## src/rtl/exc_ctrl_if.sv

```systemverilog
// Exception controller signal bundle: M-stage status and CP0 link in, pipeline control out.
interface exc_ctrl_if;
  logic [5:0]  hw_irq;
  logic        m_valid;
  logic [4:0]  m_exc_code;
  logic        m_is_eret;
  logic        cp0_go_handle;
  logic [31:0] cp0_epc;
  logic [5:0]  cp0_hwint;
  logic [4:0]  cp0_exccode;
  logic        cp0_exlclr;
  logic        flush;
  logic        kill_m;
  logic        redirect;
  logic [31:0] redirect_pc;
  logic [15:0] take_count;

  modport master (
    output hw_irq, m_valid, m_exc_code, m_is_eret, cp0_go_handle, cp0_epc,
    input  cp0_hwint, cp0_exccode, cp0_exlclr, flush, kill_m, redirect,
           redirect_pc, take_count
  );

  modport slave (
    input  hw_irq, m_valid, m_exc_code, m_is_eret, cp0_go_handle, cp0_epc,
    output cp0_hwint, cp0_exccode, cp0_exlclr, flush, kill_m, redirect,
           redirect_pc, take_count
  );
endinterface

```

## src/rtl/exc_ctrl.sv

```systemverilog
// Exception/interrupt controller: synchronizes device interrupts, gates them
// to CP0, and redirects the pipeline on exception entry or ERET, followed by
// a short interrupt blackout while the front end refills.
module exc_ctrl #(
  parameter logic [31:0] HANDLER_ADDR = 32'h0000_4180,
  parameter int unsigned REFILL_CYC   = 3
) (
  input logic     clk,
  input logic     rst,
  exc_ctrl_if.slave bus
);

  localparam logic [0:0] RUN    = 1'b0;
  localparam logic [0:0] REFILL = 1'b1;
  localparam logic [3:0] RELOAD = 4'(REFILL_CYC - 1);

  logic [0:0]  state, state_nxt;
  logic [3:0]  cnt, cnt_nxt;
  logic [5:0]  sync1, sync2;
  logic [15:0] take_cnt;
  logic        take, eret;

  // Request decode; reset suppresses both so no pulse leaks out while rst=1.
  always_comb begin
    take = !rst && bus.cp0_go_handle && bus.m_valid;
    eret = !rst && bus.m_valid && bus.m_is_eret &&
           (bus.m_exc_code == 5'd0) && !bus.cp0_go_handle;
  end

  // Pipeline control and CP0-facing outputs.
  always_comb begin
    bus.flush       = take || eret;
    bus.kill_m      = take;
    bus.redirect    = take || eret;
    bus.cp0_exlclr  = eret;
    bus.redirect_pc = eret ? bus.cp0_epc : HANDLER_ADDR;
    bus.cp0_exccode = bus.m_valid ? bus.m_exc_code : 5'd0;
    bus.cp0_hwint   = (!rst && state == RUN && bus.m_valid) ? sync2 : '0;
    bus.take_count  = take_cnt;
  end

  // Blackout sequencing: any redirect (re)starts the REFILL countdown.
  always_comb begin
    state_nxt = state;
    cnt_nxt   = cnt;
    if (take || eret) begin
      state_nxt = REFILL;
      cnt_nxt   = RELOAD;
    end else if (state == REFILL) begin
      if (cnt == 4'd0) state_nxt = RUN;
      else             cnt_nxt   = cnt - 4'd1;
    end
  end

  // State, synchronizer and take counter registers.
  always_ff @(posedge clk) begin
    if (rst) begin
      state    <= RUN;
      cnt      <= '0;
      sync1    <= '0;
      sync2    <= '0;
      take_cnt <= '0;
    end else begin
      state <= state_nxt;
      cnt   <= cnt_nxt;
      sync1 <= bus.hw_irq;
      sync2 <= sync1;
      if (take && take_cnt != '1) take_cnt <= take_cnt + 16'd1;
    end
  end

endmodule

```

## src/flat_wrapper.sv

```systemverilog
// flat-port wrapper written by rule: the top's interface ports become plain ports
module exc_ctrl_flat 
#(
  parameter logic [31:0] HANDLER_ADDR = 32'h0000_4180,
  parameter int unsigned REFILL_CYC   = 3
)
  (clk, rst, bus_hw_irq, bus_m_valid, bus_m_exc_code, bus_m_is_eret, bus_cp0_go_handle, bus_cp0_epc, bus_cp0_hwint, bus_cp0_exccode, bus_cp0_exlclr, bus_flush, bus_kill_m, bus_redirect, bus_redirect_pc, bus_take_count);
  exc_ctrl_if bus_i ();
  input logic clk;
  input logic rst;
  input wire logic [$bits(bus_i.hw_irq)-1:0] bus_hw_irq;
  input wire logic [$bits(bus_i.m_valid)-1:0] bus_m_valid;
  input wire logic [$bits(bus_i.m_exc_code)-1:0] bus_m_exc_code;
  input wire logic [$bits(bus_i.m_is_eret)-1:0] bus_m_is_eret;
  input wire logic [$bits(bus_i.cp0_go_handle)-1:0] bus_cp0_go_handle;
  input wire logic [$bits(bus_i.cp0_epc)-1:0] bus_cp0_epc;
  output wire logic [$bits(bus_i.cp0_hwint)-1:0] bus_cp0_hwint;
  output wire logic [$bits(bus_i.cp0_exccode)-1:0] bus_cp0_exccode;
  output wire logic [$bits(bus_i.cp0_exlclr)-1:0] bus_cp0_exlclr;
  output wire logic [$bits(bus_i.flush)-1:0] bus_flush;
  output wire logic [$bits(bus_i.kill_m)-1:0] bus_kill_m;
  output wire logic [$bits(bus_i.redirect)-1:0] bus_redirect;
  output wire logic [$bits(bus_i.redirect_pc)-1:0] bus_redirect_pc;
  output wire logic [$bits(bus_i.take_count)-1:0] bus_take_count;
  assign bus_i.hw_irq = bus_hw_irq;
  assign bus_i.m_valid = bus_m_valid;
  assign bus_i.m_exc_code = bus_m_exc_code;
  assign bus_i.m_is_eret = bus_m_is_eret;
  assign bus_i.cp0_go_handle = bus_cp0_go_handle;
  assign bus_i.cp0_epc = bus_cp0_epc;
  assign bus_cp0_hwint = bus_i.cp0_hwint;
  assign bus_cp0_exccode = bus_i.cp0_exccode;
  assign bus_cp0_exlclr = bus_i.cp0_exlclr;
  assign bus_flush = bus_i.flush;
  assign bus_kill_m = bus_i.kill_m;
  assign bus_redirect = bus_i.redirect;
  assign bus_redirect_pc = bus_i.redirect_pc;
  assign bus_take_count = bus_i.take_count;
  exc_ctrl #(.HANDLER_ADDR(HANDLER_ADDR), .REFILL_CYC(REFILL_CYC)) u_core (.clk(clk), .rst(rst), .bus(bus_i));
endmodule
```

## config.mk

```make
export PLATFORM = asap7
export DESIGN_NAME = exc_ctrl_flat
export DESIGN_NICKNAME = d
export VERILOG_FILES = /design/src/rtl/exc_ctrl_if.sv /design/src/rtl/exc_ctrl.sv /design/src/flat_wrapper.sv
export SDC_FILE = /design/constraint.sdc
export NUM_CORES = 1
export LEC_CHECK = 0
export BUFFER_PORTS_ARGS = -buffer_cell BUFx2_ASAP7_75t_R
export CAP_MARGIN = 40
export CORE_AREA = 1 1 8.3 8.5
export CORNER = TC
export DETAILED_ROUTE_END_ITERATION = 8
export DIE_AREA = 0 0 9.3 9.5
export PLACE_DENSITY = 0.82
export SLEW_MARGIN = 20
export SYNTH_ARGS = -nofsm -noshare
export SYNTH_HDL_FRONTEND = slang
export SYNTH_SLANG_ARGS = --single-unit
```

## constraint.sdc

```tcl
# times in ps, capacitances in fF
create_clock -name clk -period 628 [get_ports clk]
set_input_delay 31.4 -clock clk [delete_from_list [all_inputs] [get_ports clk]]
set_output_delay 31.4 -clock clk [all_outputs]
set_load 2 [all_outputs]
```

==> results.md, run 1 <==
Global routing:
- The first global-routing pass estimated 904 um of wire.
- The number of global-route vias before repair came to 2048.
- After global routing, the most crowded layer is M2.
- The maximum number of pins on one net before global-route repair is 25.
- Global routing finished with a remaining overflow of 0.
- The global routing M2 resource utilization is 0.155.
- For this run, global-route usage on M3 was measured as 0.148.
- The global-route track usage on M4 is 0.0409.
- For this run, the total global-route usage over all layers was measured as 0.0804.

STA:
- The number of pins with negative max-slew slack in the final report was 0.
- The setup TNS after final layout is 0 ps.
- The share of the clock period used by the worst path is 0.613.
- The worst slew slack as a fraction of its limit is 0.609.
- Setup repair after global routing left no endpoint under its margin.
- The number of hold violations in the final report came to 0.
- The clock tree skew after final layout is 3.69 ps.
- The time the worst path needs with I/O delays and setup is between 300 and 400 ps.
- For the pin with the worst max-slew slack, the measured transition is 125 ps.
- Setup violations remaining at the end of the flow were counted as 0.
- Timing would allow up to 2.60 GHz.

Logic synthesis:
- The synthesized netlist net count is 256.
- The area share of the leading cell type in the synthesized netlist is 0.380.
- Of the total synthesized cell area, the portion taken by AND, OR, NAND and NOR gates is 0.412.
- The synthesized area per cell is 0.122 um^2.
- The number of distinct standard cells referenced by the synthesized netlist is 28.
- The sequential share of the synthesized area is 0.380.
- For this run, the number of Yosys warnings is 1.
- Counting flops and latches in the post-synthesis netlist gives 33.
- Of the total synthesized cell area, the portion taken by full adders, half adders and majority gates is 0.
- In this run the cell area of the synthesized design comes to 25.3 um^2.
- The synthesized design spends more area on one cell type than any other, namely DFFHQNx1.
- Synthesis produced a netlist whose cell count is ~210.
- The area fraction in compound gates after synthesis came to 0.0599.
- The parity-gate share of the synthesized area counting xor and xnor cells is 0.0662.
- By area the synthesized netlist is led by DFFHQNx1 (38%), AND2x2 (17%), NOR2x1 (7.3%), INVx1 (4.8%), XNOR2x1 (3.5%).
- The largest family of logic cells by synthesized area is simple AND/OR/NAND/NOR gates.

Setup path:
- The nature of the critical path endpoint is a primary output.
- The worst setup path is of the in2out kind.
- Data on the critical path arrives at its endpoint at 353 ps.
- STA puts the critical path data required time at 597 ps.
- The startpoint kind of the worst setup timing path is an input pin.
- Along the worst path, the maximum fanout reaches 24.

Outcome:
- The run finished with clean final reports.

Route:
- The mean routed wirelength per cell is about 1.6 um.
- The final layout contains routed wiring with a total length of 585 um.
- The number of detailed-routing iterations run before antenna repair is 2.
- The DRC violation total after the first TritonRoute iteration is 28.
- Once detail routing completed, the nets flagged for antenna violations numbered 0.
- In the routed design, unresolved DRC markers number 0.
- The number of vias after detailed routing is 2122.
- The via count normalized by instance count is 5.63.

Floorplanning:
- Measured along the x axis, the die boundary spans 9.30 um.
- The die height is 9.50 um.
- The core footprint is 52.8 um^2.
- The floorplan step defined a die boundary enclosing 88.4 um^2.
- The number of placement rows is 27.
- During I/O placement, the number of pins put on the boundary was 111.
- The initial core utilization is 0.480.

Clocking:
- In this run, post-CTS hold repair placed 6 buffers.
- The buffer type at the clock tree root is BUFx2.
- The CTS tree is built.
- The H-tree generated during clock tree synthesis spans 2 levels.
- The later pin in the worst-skew pair is clocked with a latency of roughly 51 ps.
- Clock-pin slew was measured on the worst setup and hold paths at 30 ps.
- After clock tree synthesis, the setup repair step added 0 buffers.
- The number of gates resized after CTS was 0.
- CTS saw 33 sinks.
- The number of buffers created by CTS is 5.
- The number of buffers on the longest clock path is 2.

Cells and area:
- The count of filler cells inserted in the layout is 282.
- The number of diodes is 0.
- The synthesis-to-layout area growth is 40.2%.
- After the last flow step, the layout net total stands at 370.
- The share of cells above drive strength 1 is 0.604.

Power:
- The total power is 0.121 mW.
- The internal portion of the total power is ~0.094 mW.
- Of the total power, the share spent switching nets is 0.230.
- Of the total power, the clock network draws 0.360.
- The fraction of power consumed by sequential logic is 0.526.
- The analysis attributes to cell leakage a power of 36.7 nW.
- For this design the ratio of total power to cell area is 3420 mW/mm^2.
- The net load switching power is 0.0279 mW.
- The peak supply drop is 936 uV.
- The share of power burned in combinational logic is 0.114.

Place:
- The HPWL reported at the end of detailed placement is 477 um.
- Port buffering added 110 buffers.
- The weighted congestion reported at the end of routability-driven placement is approximately 0.52.

Hold path:
- The tightest min-delay check is of the in2reg type.

Run:
- The max-capacitance violation count is 0.
==> cells by family (layout without fill, tap and decap cells) <==
group	Yosys count	after routing
and+or+nand+nor	112	112
buffers and inverters	39	154
DFF	33	33
AOI/OAI and AO/OA	14	14
xor gates and xnor gates	10	10
==> power groups by stage <==
stage	combinational [mW]	clock, mW	sequential (mW)
after CTS	0.0139	0.0443	0.0638
after floorplan	0.00686	0	0.0664
after global routing	0.0146	0.0464	0.0639
after global placement	0.0132	0	0.0665
after detailed placement	0.0133	0	0.0665
final	0.0138	0.0438	0.0638
==> per-stage QoR <==
step / setup WS [ps] / hold WS (ps) / std cells / instance area, um^2 / utilization
2_1_floorplan: 377 / 37.4 / 208 / 25.3 / -
3_3_place_gp: 251 / 49.1 / 363 / 34.2 / 0.649
3_5_place_dp: 247 / 49.2 / 363 / 34.2 / 0.649
4_1_cts: 247 / 10.1 / 377 / 35.5 / 0.673
5_1_grt: 228 / 6.80 / 377 / 35.5 / 0.673
6_report: 243 / 11.7 / 377 / 35.5 / 0.673
==> area by class of cell <==
type | instances | area (um^2) | area share
repair buffers | 117 | 8.54 | 0.241
clock buffers | 8 | 0.846 | 0.0238
well taps | 54 | 1.57 | 0.0443
flip-flops and latches | 33 | 9.62 | 0.271
inverters | 29 | 1.31 | 0.0369
multi-input cells | 136 | 13.6 | 0.383
==> final timing paths <==
check / start / endpoint / slack [ps] / depth (start not counted)
setup / recovery: rst / bus_redirect_pc[15] / 243 / 6
hold / removal: bus_hw_irq[0] / u_core.sync1[0] / 12 / 3
setup reg to reg: u_core.bus.take_count[1] / u_core.bus.take_count[11] / 361 / 5
hold reg to reg: u_core.sync1[2] / u_core.sync2[2] / 45 / 1
==> registers in the layout, summed over array words and instances (netlist names) <==
name and flops:
u_core.bus.take_count 16, u_core.cnt 4, u_core.sync2 6, u_core.state 1
u_core.sync1 6
==> worst max-delay path, stage by stage <==
cell and delay (ps):
BUFx2 42, INVx1 77, AND4x1 87, BUFx3 53, AND2x2 30, BUFx2 21
==> layer usage <==
layer / vias up / wire length [um]
M7: - / 0
M6: 0 / 0
M5: 0 / 82
M4: 90 / 61
M3: 169 / 246
M2: 986 / 193
M1: 877 / -
==> placed cells by master (no fill, tap or decap), types with 3 or more instances in the layout <==
| cell | netlist | final |
|---|---|---|
| INVx1 | 28 | 28 |
| AND2x2 | 49 | 49 |
| OR5x1 | 6 | 6 |
| NAND2x1 | 4 | 4 |
| OR4x1 | 6 | 6 |
| XNOR2x2 | 4 | 4 |
| OA211x2 | 3 | 3 |
| AOI21x1 | 4 | 4 |
| DFFHQNx1 | 33 | 33 |
| BUFx2 | 7 | 122 |
| XNOR2x1 | 5 | 5 |
| AO21x1 | 3 | 3 |
| AND3x1 | 4 | 4 |
| OR2x2 | 6 | 6 |
| NOR2x1 | 21 | 21 |
| OR3x1 | 5 | 5 |
| AND4x1 | 3 | 3 |
==> synth_stat cells <==
master,instances
XOR2x2,1
OAI21x1,2
AND2x2,49
NAND3x1,2
OR4x1,6
OR3x1,5
BUFx3,3
AO21x1,3
AND5x1,1
XNOR2x2,4
BUFx2,7
OR5x1,6
DFFHQNx1,33
NOR2x1,21
OA211x2,3
INVx1,28
AND4x2,1
NOR3x1,1
AND4x1,3
OR3x2,2
AND3x1,4
INVx4,1
OA21x2,2
AOI21x1,4
AND3x2,1
XNOR2x1,5
NAND2x1,4
OR2x2,6
(Power assumes the default switching activity.)
==> run 2: changes to the inputs <==
--- a/config.mk
+++ b/config.mk
@@ -7,11 +7,11 @@
 export LEC_CHECK = 0
 export BUFFER_PORTS_ARGS = -buffer_cell BUFx2_ASAP7_75t_R
 export CAP_MARGIN = 40
-export CORE_AREA = 1 1 8.3 8.5
+export CORE_AREA = 1 1 8.6 8.8
 export CORNER = TC
 export DETAILED_ROUTE_END_ITERATION = 8
-export DIE_AREA = 0 0 9.3 9.5
-export PLACE_DENSITY = 0.82
+export DIE_AREA = 0 0 9.6 9.8
+export PLACE_DENSITY = 0.76
 export SLEW_MARGIN = 20
 export SYNTH_ARGS = -nofsm -noshare
 export SYNTH_HDL_FRONTEND = slang
==> constraint.sdc (replaced) <==
# times in ps, capacitances in fF
create_clock -name clk -period 375 [get_ports clk]
set_input_delay 18.75 -clock clk [delete_from_list [all_inputs] [get_ports clk]]
set_output_delay 18.75 -clock clk [all_outputs]
set_load 2 [all_outputs]
==> run 2 against run 1 <==
  * Final area grew 4.2%
  * Utilization shrank 2.6 points
  * Critical path depth grew 1
  * Register-to-register slack lost 260 ps
  * Sequential power grew 68%
  * Routed wire length grew 1.7%
  * Global-route usage shrank 0.17 points
  * Clock power grew to 3.0 times the previous value
  * Final cell count grew 2.7%
  * Critical path type unchanged
  * Critical endpoint is now bus_redirect_pc[3]
==> results.md, run 2 (synthesis gave the netlist of run 1 again) <==
Floorplanning:
- The number of primary I/O pins is 111 (unchanged).
- The area of the die came to 94.1 um^2 (+6.5%).
- The initial core utilization was 0.443 (-0.0370).
- The core footprint is 57.2 um^2 (+8.3%).
- The die height came to 9.80 um (+3.2%).
- The die extent in x is 9.60 um (+3.2%).
- The number of placement rows was 28 (+3.7%).

Setup path:
- The data required time of the worst path is 356 ps (-240 ps).
- The minimum setup slack among reg-to-reg paths came to 105 ps (-256 ps).
- The critical path ends at bus_redirect_pc[3].
- The depth of the most critical reg-to-reg path is 5 (unchanged).
- The worst-path cell with the longest stage delay is BUFx3.
- The worst register-to-register path begins at u_core.bus.take_count[1].
- The count of buffer and inverter cells on the critical path came to 5 (+1).
- The worst path arrival time was 275 ps (-79 ps).
- The worst-path maximum fanout is 33 (+38%).
- STA classifies the critical path startpoint as an input pin.
- The most numerous cell on the critical path is BUFx2.
- The critical path goes through BUFx2 -> BUFx2 -> INVx1 -> AND4x1 -> BUFx3 -> AND2x2 -> BUFx2.
- The nature of the critical path endpoint is a primary output.
- The peak per-stage delay on the critical path is 49 ps (-38 ps).
- The most critical setup path has its startpoint at rst.
- The reg-to-reg endpoint is u_core.bus.take_count[4].
- The gate family responsible for the most delay along the worst path is buffers and inverters.
- The critical path depth in cells came to 7 (+1).
- The path type of the worst setup path is in2out.

STA:
- The number of pins with negative max-slew slack in the final report is 0 (unchanged).
- Setup repair after global routing left no endpoint under its margin.
- The setup TNS after final layout is 0 ps (unchanged).
- The clock tree skew after final layout is 5.85 ps (+2.15 ps).
- The measured slew at the worst slew-check pin is 84.7 ps (-40.5 ps).
- The share of the clock period used by the worst path is 0.783.
- The number of failing setup endpoints in the final timing report is 0 (unchanged).
- Derived from the worst setup path, the maximum achievable clock frequency is 3.41 GHz.
- The number of hold violations in the final report is 0 (unchanged).
- The worst slew slack as a fraction of its limit is 0.735 (+0.127).
- For the finished layout, the period the worst path requires is 294 ps.
- The final worst slack is 81.5 ps (-162 ps).

Clocking:
- The count of H-tree levels built during CTS came to 2 (unchanged).
- The clock transition at the register clock pins on the worst setup and hold paths after CTS is 35 ps (+5 ps).
- The number of buffers created by CTS is 5 (unchanged).
- The number of buffers on the longest clock path is 2 (unchanged).
- The buffer type at the clock tree root is BUFx2.
- TritonCTS built the clock tree.
- The source-to-sink clock delay at the later pin of the worst-skew pair is 54 ps (+3 ps).
- The post-CTS setup-driven buffer insertion count is 0 (unchanged).
- The TritonCTS sink count is 33 (unchanged).

Route:
- The via count normalized by instance count came to 5.55 (-1.3%).
- The number of vias after detailed routing is 2149 (+1.3%).
- The number of detailed-routing iterations run before antenna repair is 3 (+1).
- The mean routed wirelength per cell is 1.54 um (-0.92%).
- The number of remaining DRC errors was 0 (unchanged).
- The total detailed-routing wirelength was 595 um (+1.7%).
- The remaining antenna violation count came to 0 (unchanged).
- The DRC violation total after the first TritonRoute iteration is 31 (+11%).

Global routing:
- The first-pass GRT wire length is 917 um (+1.4%).
- The maximum number of pins on one net before global-route repair is 34 (+36%).
- The total global routing overflow is 0 (unchanged).
- The total global-route track usage is 0.0786 (-0.00174).
- The number of global-route vias before repair is 2045 (-0.15%).

Cells and area:
- The number of diodes is 0 (unchanged).
- The library cells used most frequently in the layout, excluding fill and tap cells, are BUFx2 (128), AND2x2 (49), DFFHQNx1 (33), INVx1 (28), NOR2x1 (21).
- The count of filler cells inserted in the layout is 317 (+12%).
- The post-layout net count is 378 (+2.2%).
- Compared with the post-synthesis result, the final layout area differs by 46.1%.
- Leaving out fill and tap cells, the most frequent cell in the layout is BUFx2.
- The summed area of non-filler cells in the final layout is 37.0 um^2 (+4.2%).
- The flip-flop count of the largest register, all copies and words added is 16 (unchanged).
- The share of cells above drive strength 1 is 0.613 (+0.00958).
- The core utilization of the finished layout came to 0.647 (-0.0259).

Outcome:
- The flow ran to the end, and the final reports show no timing, DRC or antenna violations.

Place:
- The HPWL reported at the end of detailed placement is 480 um (+0.78%).
- The weighted congestion reported at the end of routability-driven placement is 0.542 (+4.1%).
- The count of buffers inserted at the top-level ports is 110 (unchanged).
- The instance area after placement came to 34.4 um^2 (+0.43%).
- The post-place setup slack is 102 ps (-146 ps).

Run:
- The max-capacitance violation count is 0 (unchanged).

Power:
- The power density relative to cell area is 7130 mW/mm^2 (+110%).
- The peak supply drop was 2270 uV (+140%).
- The static power due to leakage came to 38.7 nW (+5.6%).
- The total power is 0.264 mW (+120%).

Hold path:
- The tightest min-delay check is of the in2reg type.
[run 2: per-layer routing]
| layer | share of wire | global-route usage | wire, um | vias to the layer above |
|---|---|---|---|---|
| M7 | 0 | 0 | 0 | - |
| M6 | 0 | 0 | 0 | 0 |
| M5 | 0.14 | 0.0651 | 84 | 0 |
| M4 | 0.10 | 0.0345 | 61 | 92 |
| M3 | 0.44 | 0.151 | 264 | 171 |
| M2 | 0.31 | 0.138 | 185 | 995 |
| M1 | - | - | - | 891 |
[run 2: report_power, final]
part	switching (mW)	total [mW]	leakage, nW	internal, mW
Combinational	0.0107	0.0246	28.9	0.0140
Clock	0.0399	0.133	2.49	0.0926
Sequential	0.00149	0.107	7.31	0.105
Total	0.0521	0.264	38.7	0.212
[run 2: final cells by class]
cell class,instances,area (um^2),share of cell area
Clock buffer,8,1.68,0.0453
Inverter,29,1.31,0.0355
Multi-Input combinational cell,136,13.6,0.368
Sequential cell,33,9.62,0.260
Tap cell,56,1.63,0.0441
Timing Repair Buffer,125,9.14,0.247
[run 2: tightest hold or removal path: cells and delay by family]
kind                   cells  cell delay [ps]
buffers and inverters      3               48
and+or+nand+nor            1               17
[run 2: stage by stage]
step           hold WS, ps  cells
4_1_cts               10.7    387
3_3_place_gp          41.3    366
2_1_floorplan         24.8    208
3_5_place_dp          41.6    366
6_report              11.2    387
5_1_grt               8.29    387
[run 2: what timing repair did]
item | CTS | global route
gates resized for setup | 0 | 0
endpoints found under the hold margin | 15 | 0
hold buffers | 13 | 0
[run 2: how the worst min path moves through the flow]
stage	end	slack [ps]	cells after the start	start
after floorplan	u_core.sync1[0]	25	1	bus_hw_irq[0]
after global placement	u_core.sync1[1]	41	2	bus_hw_irq[1]
after detailed placement	u_core.sync1[3]	42	2	bus_hw_irq[3]
after CTS	u_core.sync1[2]	11	4	bus_hw_irq[2]
after global routing	u_core.sync1[3]	8	4	bus_hw_irq[3]
final	u_core.sync1[3]	11	4	bus_hw_irq[3]
